### config.mk
export PLATFORM = asap7
export DESIGN_NAME = if_slice_flat
export DESIGN_NICKNAME = d
export VERILOG_FILES = /design/src/rtl/if_slice_if.sv /design/src/rtl/if_slice.sv /design/src/flat_wrapper.sv
export SDC_FILE = /design/constraint.sdc
export NUM_CORES = 1
export LEC_CHECK = 0
export BUFFER_PORTS_ARGS = -buffer_cell BUFx2_ASAP7_75t_R
export CELL_PAD_IN_SITES_DETAIL_PLACEMENT = 0
export CELL_PAD_IN_SITES_GLOBAL_PLACEMENT = 1
export CORE_ASPECT_RATIO = 0.8
export CORE_UTILIZATION = 40
export CORNER = BC
export CTS_BUF_LIST = BUFx4_ASAP7_75t_R
export DETAILED_ROUTE_END_ITERATION = 6
export PLACE_DENSITY_LB_ADDON = 0.3
export SKIP_LAST_GASP = 1
export SLEW_MARGIN = 10
export SYNTH_ARGS = -nofsm -noshare
export SYNTH_HDL_FRONTEND = slang
export SYNTH_SLANG_ARGS = --single-unit
export TNS_END_PERCENT = 20
### constraint.sdc
# times in ps, capacitances in fF
create_clock -name clk -period 320 [get_ports clk]
set_input_delay 96 -clock clk [delete_from_list [all_inputs] [get_ports clk]]
set_output_delay 96 -clock clk [all_outputs]
set_load 0.5 [all_outputs]
### src/rtl/if_slice_if.sv
// if_slice_if: instruction-memory request/response bus between the fetch
// stage and the instruction memory.
//   imem_req   : fetch request valid (fetch -> memory)
//   imem_addr  : 16-bit word address, stable while imem_req=1 until imem_ack
//   imem_ack   : imem_rdata valid; completes the outstanding request
//   imem_rdata : fetched 16-bit instruction word
// Modports: master = fetch stage, slave = instruction memory.
interface if_slice_if;
    logic        imem_req;
    logic [15:0] imem_addr;
    logic        imem_ack;
    logic [15:0] imem_rdata;

    modport master (
        output imem_req,
        output imem_addr,
        input  imem_ack,
        input  imem_rdata
    );

    modport slave (
        input  imem_req,
        input  imem_addr,
        output imem_ack,
        output imem_rdata
    );
endinterface

### src/rtl/if_slice.sv
// if_slice: instruction-fetch stage of the 5-stage pipeline. Owns the PC,
// issues word-addressed fetches over a variable-latency memory bus, takes
// redirects from decode (Call/PCcall) and from the resolution stage
// (redir/redir_pc), holds its output under stall and injects FLUSH bubbles
// whenever no valid instruction is available.
//
// Ports:
//   clk       : clock, all state updates on posedge
//   rst       : synchronous active-low reset
//   imem      : instruction-memory bus (if_slice_if.master)
//   stall     : hold instr/PC_inc, accept no new fetch result
//   Call      : decode has a CALL, redirect to PCcall (ignored under stall)
//   PCcall    : call target
//   redir     : taken branch / return resolved later; wins over Call
//   redir_pc  : redirect target
//   instr     : registered instruction word to decode (BUBBLE if none)
//   PC_inc    : registered address of instr plus 1 (0 with a bubble)
//   halted    : fetch stopped after delivering a HLT word
//
// Configuration:
//   IF_HALT_DETECT_EN : when defined, a delivered 16'hFFFF word stops fetch
//                       (state HALTED, halted=1) until reset. When undefined,
//                       16'hFFFF is an ordinary word and halted stays 0.
module if_slice #(
    parameter logic [15:0] RESET_PC = 16'h0000,
    parameter logic [15:0] BUBBLE   = 16'hF000
) (
    input  logic              clk,
    input  logic              rst,
    if_slice_if.master        imem,
    input  logic              stall,
    input  logic              Call,
    input  logic [15:0]       PCcall,
    input  logic              redir,
    input  logic [15:0]       redir_pc,
    output logic [15:0]       instr,
    output logic [15:0]       PC_inc,
    output logic              halted
);

    localparam int unsigned W = 16;
    localparam logic [W-1:0] HLT_WORD = 16'hFFFF;

    typedef enum logic [1:0] {
        FETCH  = 2'd0,
        HOLD   = 2'd1,
        DRAIN  = 2'd2,
        HALTED = 2'd3
    } state_e;

    state_e       state;
    logic [W-1:0] pc;         // next address to fetch (redirect target while draining)
    logic [W-1:0] addr_q;     // address presented on the bus
    logic         req_q;
    logic [W-1:0] buf_word;   // word captured under stall
    logic [W-1:0] buf_pc;     // address of buf_word
    logic [W-1:0] instr_q;
    logic [W-1:0] pc_inc_q;
    logic         halted_q;

    logic         redirect_c;
    logic [W-1:0] target_c;
    logic         rdata_hlt_c;
    logic         buf_hlt_c;

    // Redirect selection: redir always wins; Call only counts when decode is not stalled.
    assign redirect_c = redir | (Call & ~stall);
    assign target_c   = redir ? redir_pc : PCcall;

    // HLT detection on the word about to be delivered (bus or stall buffer).
`ifdef IF_HALT_DETECT_EN
    assign rdata_hlt_c = (imem.imem_rdata == HLT_WORD);
    assign buf_hlt_c   = (buf_word == HLT_WORD);
`else
    assign rdata_hlt_c = 1'b0;
    assign buf_hlt_c   = 1'b0;
`endif

    // Fetch FSM with registered bus and decode-side outputs.
    always_ff @(posedge clk) begin
        if (!rst) begin
            state    <= FETCH;
            pc       <= RESET_PC;
            addr_q   <= RESET_PC;
            req_q    <= 1'b1;
            buf_word <= BUBBLE;
            buf_pc   <= '0;
            instr_q  <= BUBBLE;
            pc_inc_q <= '0;
            halted_q <= 1'b0;
        end else begin
            case (state)
                FETCH: begin
                    if (redirect_c) begin
                        pc       <= target_c;
                        instr_q  <= BUBBLE;
                        pc_inc_q <= '0;
                        if (imem.imem_ack) begin
                            // Request completes now; its data is dropped.
                            addr_q <= target_c;
                        end else begin
                            // Keep the abandoned address on the bus until it is acked.
                            state  <= DRAIN;
                        end
                    end else if (imem.imem_ack) begin
                        if (!stall) begin
                            instr_q  <= imem.imem_rdata;
                            pc_inc_q <= pc + 16'd1;
                            pc       <= pc + 16'd1;
                            addr_q   <= pc + 16'd1;
                            if (rdata_hlt_c) begin
                                state    <= HALTED;
                                req_q    <= 1'b0;
                                halted_q <= 1'b1;
                            end
                        end else begin
                            buf_word <= imem.imem_rdata;
                            buf_pc   <= pc;
                            req_q    <= 1'b0;
                            state    <= HOLD;
                        end
                    end else if (!stall) begin
                        instr_q  <= BUBBLE;
                        pc_inc_q <= '0;
                    end
                end

                HOLD: begin
                    if (redirect_c) begin
                        // Buffered word is discarded by leaving HOLD.
                        pc       <= target_c;
                        addr_q   <= target_c;
                        req_q    <= 1'b1;
                        instr_q  <= BUBBLE;
                        pc_inc_q <= '0;
                        state    <= FETCH;
                    end else if (!stall) begin
                        instr_q  <= buf_word;
                        pc_inc_q <= buf_pc + 16'd1;
                        pc       <= buf_pc + 16'd1;
                        addr_q   <= buf_pc + 16'd1;
                        if (buf_hlt_c) begin
                            halted_q <= 1'b1;
                            state    <= HALTED;
                        end else begin
                            req_q    <= 1'b1;
                            state    <= FETCH;
                        end
                    end
                end

                DRAIN: begin
                    if (redirect_c) begin
                        pc <= target_c;
                    end
                    if (imem.imem_ack) begin
                        // Stale data discarded; restart at the (possibly newer) target.
                        addr_q <= redirect_c ? target_c : pc;
                        state  <= FETCH;
                    end
                    if (redirect_c || !stall) begin
                        instr_q  <= BUBBLE;
                        pc_inc_q <= '0;
                    end
                end

                HALTED: begin
                    req_q    <= 1'b0;
                    instr_q  <= BUBBLE;
                    pc_inc_q <= '0;
                end

                default: begin
                    state    <= FETCH;
                    req_q    <= 1'b1;
                    addr_q   <= pc;
                    instr_q  <= BUBBLE;
                    pc_inc_q <= '0;
                end
            endcase
        end
    end

    assign imem.imem_req  = req_q;
    assign imem.imem_addr = addr_q;
    assign instr          = instr_q;
    assign PC_inc         = pc_inc_q;
    assign halted         = halted_q;

endmodule

### src/flat_wrapper.sv
// flat-port wrapper written by rule: the top's interface ports become plain ports
module if_slice_flat 
#(
    parameter logic [15:0] RESET_PC = 16'h0000,
    parameter logic [15:0] BUBBLE   = 16'hF000
)
  (clk, rst, stall, Call, PCcall, redir, redir_pc, instr, PC_inc, halted, imem_imem_req, imem_imem_addr, imem_imem_ack, imem_imem_rdata);
  if_slice_if imem_i ();
  input  logic clk;
  input  logic rst;
  input  logic stall;
  input  logic Call;
  input  logic [15:0] PCcall;
  input  logic redir;
  input  logic [15:0] redir_pc;
  output logic [15:0] instr;
  output logic [15:0] PC_inc;
  output logic halted;
  output wire logic [$bits(imem_i.imem_req)-1:0] imem_imem_req;
  output wire logic [$bits(imem_i.imem_addr)-1:0] imem_imem_addr;
  input wire logic [$bits(imem_i.imem_ack)-1:0] imem_imem_ack;
  input wire logic [$bits(imem_i.imem_rdata)-1:0] imem_imem_rdata;
  assign imem_imem_req = imem_i.imem_req;
  assign imem_imem_addr = imem_i.imem_addr;
  assign imem_i.imem_ack = imem_imem_ack;
  assign imem_i.imem_rdata = imem_imem_rdata;
  if_slice #(.RESET_PC(RESET_PC), .BUBBLE(BUBBLE)) u_core (.clk(clk), .rst(rst), .imem(imem_i), .stall(stall), .Call(Call), .PCcall(PCcall), .redir(redir), .redir_pc(redir_pc), .instr(instr), .PC_inc(PC_inc), .halted(halted));
endmodule
### After elaboration in Yosys (flattened, before gate mapping)

Index checks and enable logic that the tools add are counted.

| cells by class | value |
|---|---|
| add/subtract/negate cells | 2 |
| equality and inequality tests | 13 |
| muxes and demuxes | 40 |
| bitwise operators | 4 |
| reduce and logical (&&, ||, !) cells | 11 |

Operators with widths:

| kind | number |
|---|---|
| 16-bit 2-to-1 mux | 22 |
| 16-bit case mux with 4 select lines | 2 |
| 16-bit case mux with 3 select lines | 2 |
| 16-bit by 1-bit adder with 16-bit output (second input constant) | 2 |
| 2-bit 2-to-1 mux | 7 |
| 3-bit by 2-bit inequality test with 1-bit output (second input constant) | 4 |
| 5-bit AND reduction | 2 |
| 2-bit inequality test (second input constant) | 4 |
| 4-bit AND reduction | 2 |
| 2-bit case mux with 3 select lines | 1 |
| 6-bit AND reduction | 1 |
| 3-bit nonzero test | 2 |
| 1-bit 2-to-1 mux | 5 |
| 2-bit == test (second input constant) | 2 |
| 3-bit inequality test (second input constant) | 1 |
| 1-bit case mux with 3 select lines | 1 |
| 3-bit AND reduction | 1 |
| 2-bit by 1-bit == test with 1-bit output (second input constant) | 1 |
| 2-bit logical NOT | 1 |
| 2-bit by 1-bit inequality test with 1-bit output (second input constant) | 1 |
| 1-bit inverter | 2 |
| 1-bit bitwise AND | 1 |
| 1-bit logical NOT | 1 |
| 1-bit logical OR | 1 |
| 1-bit bitwise OR | 1 |

| word-level totals | value |
|---|---|
| flip-flop bits (word level) | 99 |
| output and inout bits | 50 |
| logic and storage cells | 78 |

### Logic depth before layout (Yosys ltp)

Gate-level depths: netlist of the first run.

| depth | value |
|---|---|
| depth in word-level cells | 6 |
| depth in mapped cells | 9 |

### Worst setup path after synthesis of the first run

Ideal clock, no wire load.

| timing path | value |
|---|---|
| kind | input to register |
| start | input port redir |
| end | register u_core.pc[11] |
| arrival time | 269.8 ps |
| required time | 304.8 ps |
| slack | 35.0 ps |
| cell stages on the path | 9 |
| cells stage by stage | BUFx2 -> INVx1 -> OA21x2 -> BUFx2 -> BUFx2 -> AOI221x1 -> OA211x2 -> INVx1 -> OA211x2 |

| on the way | value |
|---|---|
| longest elaborated chain between the ends | 3 |

RTL lines:

| item | RTL line | source |
|---|---|---|
| from (decl) | flat_wrapper.sv:14 | `input logic redir;` |
| 1-bit bitwise OR or 16-bit 2-to-1 mux (tied branches) | if_slice.sv:67, if_slice.sv:68 |  |
| 3-bit by 2-bit inequality test with 1-bit output (no line), or another cell as far along | - |  |
| 4-bit AND reduction (no line) or 16-bit case mux with 3 select lines (tied branches) | - |  |
| to (signal assigned) | if_slice.sv:95 | `pc <= target_c;` |
| to (signal assigned) | if_slice.sv:109 | `pc <= pc + 16'd1;` |
| to (signal assigned) | if_slice.sv:131 | `pc <= target_c;` |
| to (decl) | if_slice.sv:52 | `logic [W-1:0] pc;` |

Several ways; a longest one is shown, not always the timed one.
A chain may end at the register's enable or synchronous reset.

### Final worst setup path of the first run

| timing path | value |
|---|---|
| start | register u_core.buf_pc[0] |
| end | register u_core.pc[15] |

| on the way | value |
|---|---|
| longest elaborated chain between the ends | 4 |

RTL lines:

| item | RTL line | source |
|---|---|---|
| from (decl) | if_slice.sv:56 | `logic [W-1:0] buf_pc;` |
| from (signal assigned) | if_slice.sv:118 | `buf_pc <= pc;` |
| 16-bit by 1-bit adder with 16-bit output | if_slice.sv:140 | `pc <= buf_pc + 16'd1;` |
| 16-bit 2-to-1 mux | if_slice.sv:137 | `end else if (!stall) begin` |
| 16-bit 2-to-1 mux | if_slice.sv:129 | `if (redirect_c) begin` |
| 16-bit case mux with 3 select lines | if_slice.sv:92 | `case (state)` |
| to (signal assigned) | if_slice.sv:95 |  |
| to (signal assigned) | if_slice.sv:131 |  |
| to (signal assigned) | if_slice.sv:140 |  |

No other way between the ends. The select of a mux whose other input is x is not followed.

==> impl_metrics.tcl, run 1 <==
set metrics [dict create \
    outcome "finished, final reports clean" \
    cp-start-kind "register" \
    cts_tree "done" \
    hold_violations 0 \
    placed_cells 810 \
    leakage_uw 0.05630 \
    fin_crit_sh_pct 82.65 \
    fin_nets 783 \
    reg2reg_from "u_core.buf_pc[0]" \
    cts.hold.buffers_added 0 \
    ys_warn_count 1 \
    yosys.area_share.simple_pct 19.73 \
    place_ws_ps 33.81 \
    setup_viol 0 \
    synthXorXnorAreaFrac_pct 3.451 \
    ys.flop_type "DFFHQNx1" \
    timing.fmax_mhz 3781 \
    diodes 0 \
    grt_usage_pct 8.681 \
    avgViaCountPerCell 7.648 \
    floorplan.die.height_um 14.70 \
    criticalPathCategory "reg -> reg" \
    grt_pass1_wl_um 2922 \
    initial_utilization_pct 41.07 \
    dieWidth_um 17.88 \
    critical_path_arrival_ps 307 \
    drive_above_1_share_pct 42.70 \
    drt_wl_total_um 1899 \
    fp-row-count 46 \
    boundaryPins 104 \
    ys_top_cells_by_area "DFFHQNx1, OA211x2, NAND2x1" \
    fin_skew_ps 3.739 \
    clock-sinks 99 \
    seq_area_frac_synth_pct 35.77 \
    yosysTopAreaCell "DFFHQNx1" \
    clock_latency_ps 50 \
    dieArea_um2 262.9 \
    cts_max_path_buffers 2 \
    cts-htree-levels 3 \
    syn-cell-area_um2 80.70 \
    relSlewSlack_pct 68.72 \
    slew_violations 0 \
    required_ps 363 \
    netlist_instances 656 \
    rsz0062_at_grt "false" \
    drc 0 \
    clk_pin_slew_ps 23 \
    layout_setup_ws_ps 55.53 \
    end_kind "register" \
    critPathMaxFanout 9 \
    dp_hpwl_um 1390 \
    tightest_slew_ps 100.1 \
    port_buffers 102 \
    route.vias.total 6310 \
    grt_pass1_vias 5688 \
    tns_ps 0 \
    synth.ff_latch_count 99 \
    final_util_pct 45.73 \
    wl_per_cell_um 2.302 \
    startpoint "u_core.buf_pc[0]" \
    postCtsResizedCells 0 \
    synth_fp_nets 710 \
    cts_root_buf "BUFx4" \
    synthAdderAreaFrac_pct 0 \
    syn_area_per_cell_um2 0.1230 \
    area_growth_pct 11.35 \
    maxCapViolCount 0 \
    min_path_type "reg -> reg" \
    cts_setup_buffers 0 \
    worstHoldStart "u_core.PC_inc[11]" \
    cts_buffers 9 \
    drtIter0Drc 160 \
    drtPass1Iterations 4 \
    ir_drop_v 0.003448 \
    synth_compound_area_share_pct 30.14 \
    grt_overflow 0 \
    grt_max_degree 56 \
    drtAntennaViolNets 0 \
    period_minus_slack_ps 264.5 \
    gp_congestion 0.5506 \
    async_reset_ff_share_pct 0 \
    synth_comb_area_leader "compound AO/OA/AOI/OAI gates" \
    coreArea_um2 196.5 \
    synth_top_area_share_pct 35.77 \
    ys_types 35 \
    p_per_area_nw_per_um2 11710 \
    final_cells 825 \
]
==> Yosys cell counts, types with 2 or more instances <==
cell and number:
AND2x2 17, AND3x1 24, AND4x1 2, AO21x1 34, AO221x1 26, AO222x2 3
AO22x1 2, AO32x1 6, AOI211x1 2, AOI221x1 2, BUFx2 53, BUFx3 4
DFFHQNx1 99, INVx1 98, NAND2x1 68, NOR2x1 2, NOR3x1 2, OA211x2 93
OA21x2 19, OA22x2 3, OAI21x1 11, OR2x2 26, OR3x1 22, OR4x1 10
OR5x1 4, XNOR2x1 4, XNOR2x2 10, XOR2x2 3
==> where the power goes <==
group | leakage (µW) | internal, µW | switching, µW | total, µW
Clock | 0.00104 | 79.3 | 172 | 252
Combinational | 0.0395 | 139 | 123 | 262
Sequential | 0.0158 | 509 | 29.3 | 539
Total | 0.0563 | 727 | 325 | 1050
==> flip-flops by register name, indices dropped and copies added, names as in the netlist <==
name,cells
u_core.instr,16
u_core.imem.imem_addr,16
u_core.buf_word,16
u_core.pc,16
u_core.state,2
u_core.buf_pc,16
u_core.imem.imem_req,1
u_core.PC_inc,16
==> per-stage QoR <==
| step | power [µW] | hold WS [ps] | cell area, µm² |
|---|---|---|---|
| floorplan | 762.7 | 39.04 | 80.70 |
| global placement | 815.9 | 42.15 | 88.24 |
| detailed placement | 817.4 | 41.34 | 88.24 |
| CTS | 1053 | 42.54 | 89.86 |
| global route | 1079 | 44.63 | 89.86 |
| finish | 1052 | 42.59 | 89.86 |
==> worst max-delay path, cell delays in order, from the launching register on <==
cell and delay [ps]:
DFFHQNx1 56, OR5x1 59, OR4x1 42, OR3x1 26, XNOR2x2 23, AO221x1 24, OA211x2 21
==> metal layers <==
layer | GRT usage, % | wire length, µm | up-vias
M6 | 0 | 0 | 0
M4 | 3.011 | 183 | 60
M3 | 16.64 | 890 | 419
M7 | 0 | 0 | -
M2 | 20.62 | 767 | 3413
M5 | 1.998 | 57 | 0
M1 | - | - | 2418
==> cells by family (layout without fill, tap and decap cells) <==
kind of cell           Yosys count  count (layout)
AO/OA/AOI/OAI                  205             205
AND/OR/NAND/NOR                177             177
buffers and inverters          157             234
flip-flops                      99              99
XOR/XNOR                        17              17
other                            1               1
==> placed cells by master (no fill, tap or decap), types with 2 or more instances in the layout <==
cell / netlist / routed
NAND2x1: 68 / 68
XOR2x2: 3 / 3
AND3x1: 24 / 24
NOR3x1: 2 / 2
OA22x2: 3 / 3
OR4x1: 10 / 10
AND2x2: 17 / 17
AO21x1: 34 / 34
NOR2x1: 2 / 2
AO32x1: 6 / 6
XNOR2x1: 4 / 4
BUFx6f: 1 / 4
INVx2: 0 / 2
AOI211x1: 2 / 2
INVx1: 98 / 98
AO22x1: 2 / 2
AO222x2: 3 / 3
AO221x1: 26 / 26
OR2x2: 26 / 26
OA21x2: 19 / 19
AND4x1: 2 / 2
OA211x2: 93 / 93
XNOR2x2: 10 / 10
OR5x1: 4 / 4
BUFx3: 4 / 15
OAI21x1: 11 / 11
OR3x1: 22 / 22
AOI221x1: 2 / 2
BUFx2: 53 / 102
BUFx4: 0 / 9
DFFHQNx1: 99 / 99
==> path summary, 6_finish.rpt <==
kind                                          end  slack, ps  cells after the start
worst min register to register  u_core.PC_inc[11]         43                      1
worst min-delay path            u_core.PC_inc[11]         43                      1
worst max register to register      u_core.pc[15]         56                      6
worst max-delay path                u_core.pc[15]         56                      6
==> layout make-up <==
class / count / area [µm²]
fill: 1016 / 106.7
clock buffer: 9 / 0.9185
timing repair buffer: 121 / 9.331
clock inverter: 6 / 0.6998
tie: 1 / 0.04374
sequential: 99 / 28.87
tap: 92 / 2.683
multi-input combinational: 399 / 43.03
inverter: 98 / 4.287
No activity file was read; power rests on OpenSTA's default activity.
==> inputs of run 2 (changes only) <==
==> constraint.sdc (replaced) <==
# times in ps, capacitances in fF
create_clock -name clk -period 265 [get_ports clk]
set_input_delay 79.5 -clock clk [delete_from_list [all_inputs] [get_ports clk]]
set_output_delay 79.5 -clock clk [all_outputs]
set_load 0.5 [all_outputs]
==> run 2 against run 1 <==
Compared with the run above:
- critical path depth increased by 1
- final area rose by 1.7%
- sequential power grew 20%
- via count grew 1.1%
- sequential share of layout area shrank 0.55 points
- critical endpoint is now u_core.pc[11]
- largest power group unchanged
- utilization is 0.79 points higher
- non-clock buffer count increased by 16
- cell count rose by 2.1%
- routed wire length up 3.6%
==> impl_metrics.tcl, run 2 (same netlist as run 1, synthesis figures left out) <==
set metrics [dict create \
    outcome "finished, final reports clean" \
    route.vias.total 6377 \
    wl_per_cell_um 2.337 \
    diodes 0 \
    dp_hpwl_um 1455 \
    port_buffers 102 \
    period_minus_slack_ps 238.4 \
    clk_pin_slew_ps 24 \
    wl_m3_um 930 \
    power_frac_seq_pct 50.1 \
    crit_path_top_delay_cell "OR5x1" \
    min_path_type "reg -> reg" \
    initial_utilization_pct 41.07 \
    cts_setup_buffers 0 \
    cts_root_buf "BUFx4" \
    cts.hold.buffers_added 0 \
    critPathMostFrequentCell "OA211x2" \
    relSlewSlack_pct 75.44 \
    drive_above_1_share_pct 44.13 \
    hold_violations 0 \
    cts_tree "done" \
    use_m2_pct 20.73 \
    netSwitchingFraction_pct 30.54 \
    dieArea_um2 262.9 \
    avgViaCountPerCell 7.574 \
    fin_crit_sh_pct 89.98 \
    setup_viol 0 \
    leakage_uw 0.05844 \
    layout_common_cells "BUFx2, DFFHQNx1, INVx1" \
    p_per_area_nw_per_um2 14090 \
    drtPass1Iterations 4 \
    critPathMaxFanout 7 \
    crit_chain "OR5x1, OR4x1, BUFx3, XNOR2x2, OA211x2, INVx1, OA211x2" \
    gp_congestion 0.5745 \
    end_kind "register" \
    postCtsResizedCells 0 \
    drt-m2-wl_um 791 \
    pwr-share-clk_pct 24.2 \
    clock_latency_ps 51 \
    power.internal_uw 894.5 \
    drtIter0Drc 163 \
    regToRegSetupSlack_ps 27 \
    tns_ps 0 \
    drtAntennaViolNets 0 \
    drc 0 \
    globalRoutem3Util_pct 17.93 \
    placed_area_um2 89.89 \
    grt_usage_pct 8.940 \
    final_area_um2 91.42 \
    layout_commonest_cell "BUFx2" \
    dieWidth_um 17.88 \
    cp-start-kind "register" \
    clock-sinks 99 \
    use_m4_pct 2.848 \
    cts_buffers 9 \
    rsz0062_at_grt "false" \
    p_comb_share_pct 25.7 \
    boundaryPins 104 \
    fin_nets 799 \
    top_usage_layer "M2" \
    critPathMaxStageDelay_ps 49 \
    ir_drop_v 0.004646 \
    grt_overflow 0 \
    critical_path_arrival_ps 282 \
    grt_max_degree 42 \
    area_growth_pct 13.28 \
    cts_max_path_buffers 2 \
    cts-htree-levels 3 \
    floorplan.die.height_um 14.70 \
    drt_wl_total_um 1968 \
    timing.fmax_mhz 4194 \
    fp-row-count 46 \
    coreArea_um2 196.5 \
    grt_pass1_wl_um 2979 \
    power.switching_uw 393.2 \
    required_ps 309 \
    criticalPathCategory "reg -> reg" \
    maxCapViolCount 0 \
    tightest_slew_ps 78.59 \
    grt_pass1_vias 5714 \
    dr_wl_m4_um 193 \
    slew_violations 0 \
    fin_skew_ps 4.764 \
]
-- run 2: cell count changes in the layout (fill, tap and decap cells not counted) --
cell          previous run  this run
BUFx3                   15        27
BUFx6f                   4         8
BUFx4                    9        10
CKINVDCx5p33             1         0
INVx1                   98        97
INVx3                    1         2
INVx6                    0         1
-- run 2: final cells by class --
| class | instances | area (µm²) |
|---|---|---|
| fillers | 1069 | 105.1 |
| multi-input cells | 399 | 43.03 |
| flip-flops and latches | 99 | 28.87 |
| repair buffers | 137 | 10.96 |
| inverters | 98 | 4.301 |
| well taps | 92 | 2.683 |
| clock buffers | 10 | 1.021 |
| clock inverters | 6 | 0.5103 |
| tie cells | 1 | 0.04374 |
-- run 2: critical path, delay by kind of cell, from the launching register on --
| kind | cells | cell delay (ps) |
|---|---|---|
| compound gates | 2 | 43 |
| xor+xnor | 1 | 22 |
| buf+inv | 2 | 30 |
| flops | 1 | 42 |
| simple gates | 2 | 90 |
-- run 2: path summary, 6_finish.rpt --
kind / startpoint / end / cells after the start
hold / removal: u_core.PC_inc[2] / u_core.PC_inc[2] / 1
hold reg to reg: u_core.PC_inc[2] / u_core.PC_inc[2] / 1
setup / recovery: u_core.pc[3] / u_core.pc[11] / 7
setup reg to reg: u_core.pc[3] / u_core.pc[11] / 7
-- run 2: power by group through the flow --
| stage | clock, µW | combinational, µW | sequential, µW |
|---|---|---|---|
| after detailed placement | 0 | 330 | 667 |
| after floorplan | 0 | 259 | 662 |
| after global routing | 331 | 346 | 648 |
| final | 312 | 331 | 645 |
| after CTS | 315 | 331 | 645 |
| after global placement | 0 | 328 | 667 |
-- run 2: per-layer routing --
metal  vias to the layer above  share of wire, %
M1                        2454                 -
M2                        3452                40
M3                         404                47
M4                          67               9.8
M5                           0               2.7
M6                           0                 0
M7                           -                 0
-- run 2: per-stage QoR --
| step | worst slack [ps] | instances | total power [µW] | hold WS (ps) | util, % |
|---|---|---|---|---|---|
| finish | 26.56 | 842 | 1288 | 42.04 | 46.52 |
| detailed placement | 13.67 | 826 | 997.2 | 41.44 | 45.74 |
| floorplan | 3.201 | 656 | 921.1 | 39.04 | - |
| global placement | 15.43 | 826 | 995.0 | 40.58 | 45.74 |
| CTS | 30.65 | 842 | 1291 | 42.23 | 46.52 |
| global route | 23.87 | 842 | 1324 | 44.56 | 46.52 |
==> inputs of run 3 (changes only) <==
--- a/config.mk
+++ b/config.mk
@@ -13,7 +13,7 @@
 export CORNER = BC
 export CTS_BUF_LIST = BUFx4_ASAP7_75t_R
 export DETAILED_ROUTE_END_ITERATION = 6
-export PLACE_DENSITY_LB_ADDON = 0.3
+export PLACE_DENSITY_LB_ADDON = 0.1
 export SKIP_LAST_GASP = 1
 export SLEW_MARGIN = 10
 export SYNTH_ARGS = -nofsm -noshare
==> run 3 against run 2 <==
Compared with the run above:
- clock-buffer cell count down 1
- global-route usage grew 0.10 points
- critical path depth unchanged
- clock power up 9.9%
- critical path type unchanged
- largest power group unchanged
==> impl_metrics.tcl, run 3 (same netlist as run 1, synthesis figures left out) <==
set metrics [dict create \
    outcome "finished, final reports clean" \
    clock_latency_ps 52 \
    floorplan.die.height_um 14.70 \
    tightest_slew_ps 68.35 \
    drt_wl_total_um 1991 \
    clk_pin_slew_ps 24 \
    hold_path_end "u_core.PC_inc[2]" \
    coreArea_um2 196.5 \
    grt_pass1_vias 5897 \
    diodes 0 \
    hold_violations 0 \
    grt_usage_pct 9.044 \
    clock-sinks 99 \
    fillers 1066 \
    boundaryPins 104 \
    layout_commonest_cell "BUFx2" \
    min_path_type "reg -> reg" \
    drc 0 \
    cts_buffers 9 \
    placed_cells 828 \
    fin_skew_ps 4.370 \
    drtIter0Drc 192 \
    initial_utilization_pct 41.07 \
    final_area_um2 92.23 \
    drtAntennaViolNets 0 \
    layout_common_cells "BUFx2, DFFHQNx1, INVx1" \
    maxCapViolCount 0 \
    cts_setup_buffers 0 \
    avgViaCountPerCell 7.563 \
    postCtsResizedCells 0 \
    period_minus_slack_ps 248.9 \
    criticalPathCategory "reg -> reg" \
    cts-htree-levels 3 \
    fin_nets 801 \
    tns_ps 0 \
    cp-start-kind "register" \
    crit_chain "OR5x1, OR4x1, BUFx3, XNOR2x2, OA211x2, INVx1, OA211x2" \
    critPathMaxFanout 6 \
    reg2reg_from "u_core.pc[3]" \
    dieArea_um2 262.9 \
    ir_drop_v 0.004432 \
    grt_max_degree 41 \
    cts_root_buf "BUFx4" \
    gp_congestion 0.5488 \
    cts_tree "done" \
    cts.hold.buffers_added 0 \
    reg2regPathDepth 7 \
    critPathMostFrequentCell "OA211x2" \
    worstHoldStart "u_core.PC_inc[2]" \
    fp-row-count 46 \
    final_cells 844 \
    crit_buf_inv 2 \
    p_per_area_nw_per_um2 14310 \
    grt_pass1_wl_um 3022 \
    cts_max_path_buffers 2 \
    timing.fmax_mhz 4017 \
    regToRegSetupSlack_ps 16 \
    route.vias.total 6383 \
    placed_area_um2 90.12 \
    relSlewSlack_pct 78.64 \
    setup_viol 0 \
    critical_path_arrival_ps 293 \
    rsz0062_at_grt "false" \
    crit_path_top_delay_cell "DFFHQNx1" \
    area_growth_pct 14.29 \
    power_uw 1319 \
    min_path_cells 1 \
    grt_overflow 0 \
    leakage_uw 0.05894 \
    drtPass1Iterations 4 \
    dieWidth_um 17.88 \
    dp_hpwl_um 1448 \
    critPathMaxStageDelay_ps 52 \
    path_delay_family "simple AND/OR/NAND/NOR gates" \
    fin_crit_sh_pct 93.93 \
    r2r-end "u_core.pc[11]" \
    slew_violations 0 \
    wl_per_cell_um 2.359 \
    drive_above_1_share_pct 44.28 \
    port_buffers 102 \
    end_kind "register" \
    required_ps 309 \
]
[run 3: layout make-up]
class / instances / area [µm²] / share of cell area, %
inverter: 98 / 4.301 / 4.663
tie: 1 / 0.04374 / 0.04742
clock buffer: 9 / 0.9185 / 0.9959
multi-input combinational: 399 / 43.03 / 46.65
sequential: 99 / 28.87 / 31.30
tap: 92 / 2.683 / 2.909
clock inverter: 7 / 1.196 / 1.296
timing repair buffer: 139 / 11.20 / 12.14
[run 3: worst max path at each step]
stage	start	to	slack, ps	cells after the start
after floorplan	redir	u_core.pc[11]	3	9
after global placement	Call	u_core.PC_inc[3]	5	9
after detailed placement	Call	u_core.PC_inc[3]	4	9
after CTS	u_core.pc[3]	u_core.pc[11]	17	7
after global routing	u_core.pc[3]	u_core.pc[11]	9	7
final	u_core.pc[3]	u_core.pc[11]	16	7
[run 3: where the power goes]
group	internal, µW	switching (µW)	total [µW]
clock	109	234	343
sequential	615	29.4	645
combinational	175	158	332
total	899	420	1320
[run 3: metal layers]
layer  track usage [%]  up-vias  wire length (µm)
M6                   0        0                 0
M1                   -     2458                 -
M3               18.36      388               963
M4               2.804       71               162
M2               20.56     3466               805
M7                   0        -                 0
M5               2.108        0                60
[run 3: per-stage QoR]
step / setup WS, ps / hold WS, ps / util, %
floorplan: 3.201 / 39.04 / -
global route: 8.794 / 42.56 / 46.94
finish: 16.08 / 41.07 / 46.94
global placement: 5.062 / 40.82 / 45.86
detailed placement: 3.943 / 40.49 / 45.86
CTS: 16.79 / 41.87 / 46.94
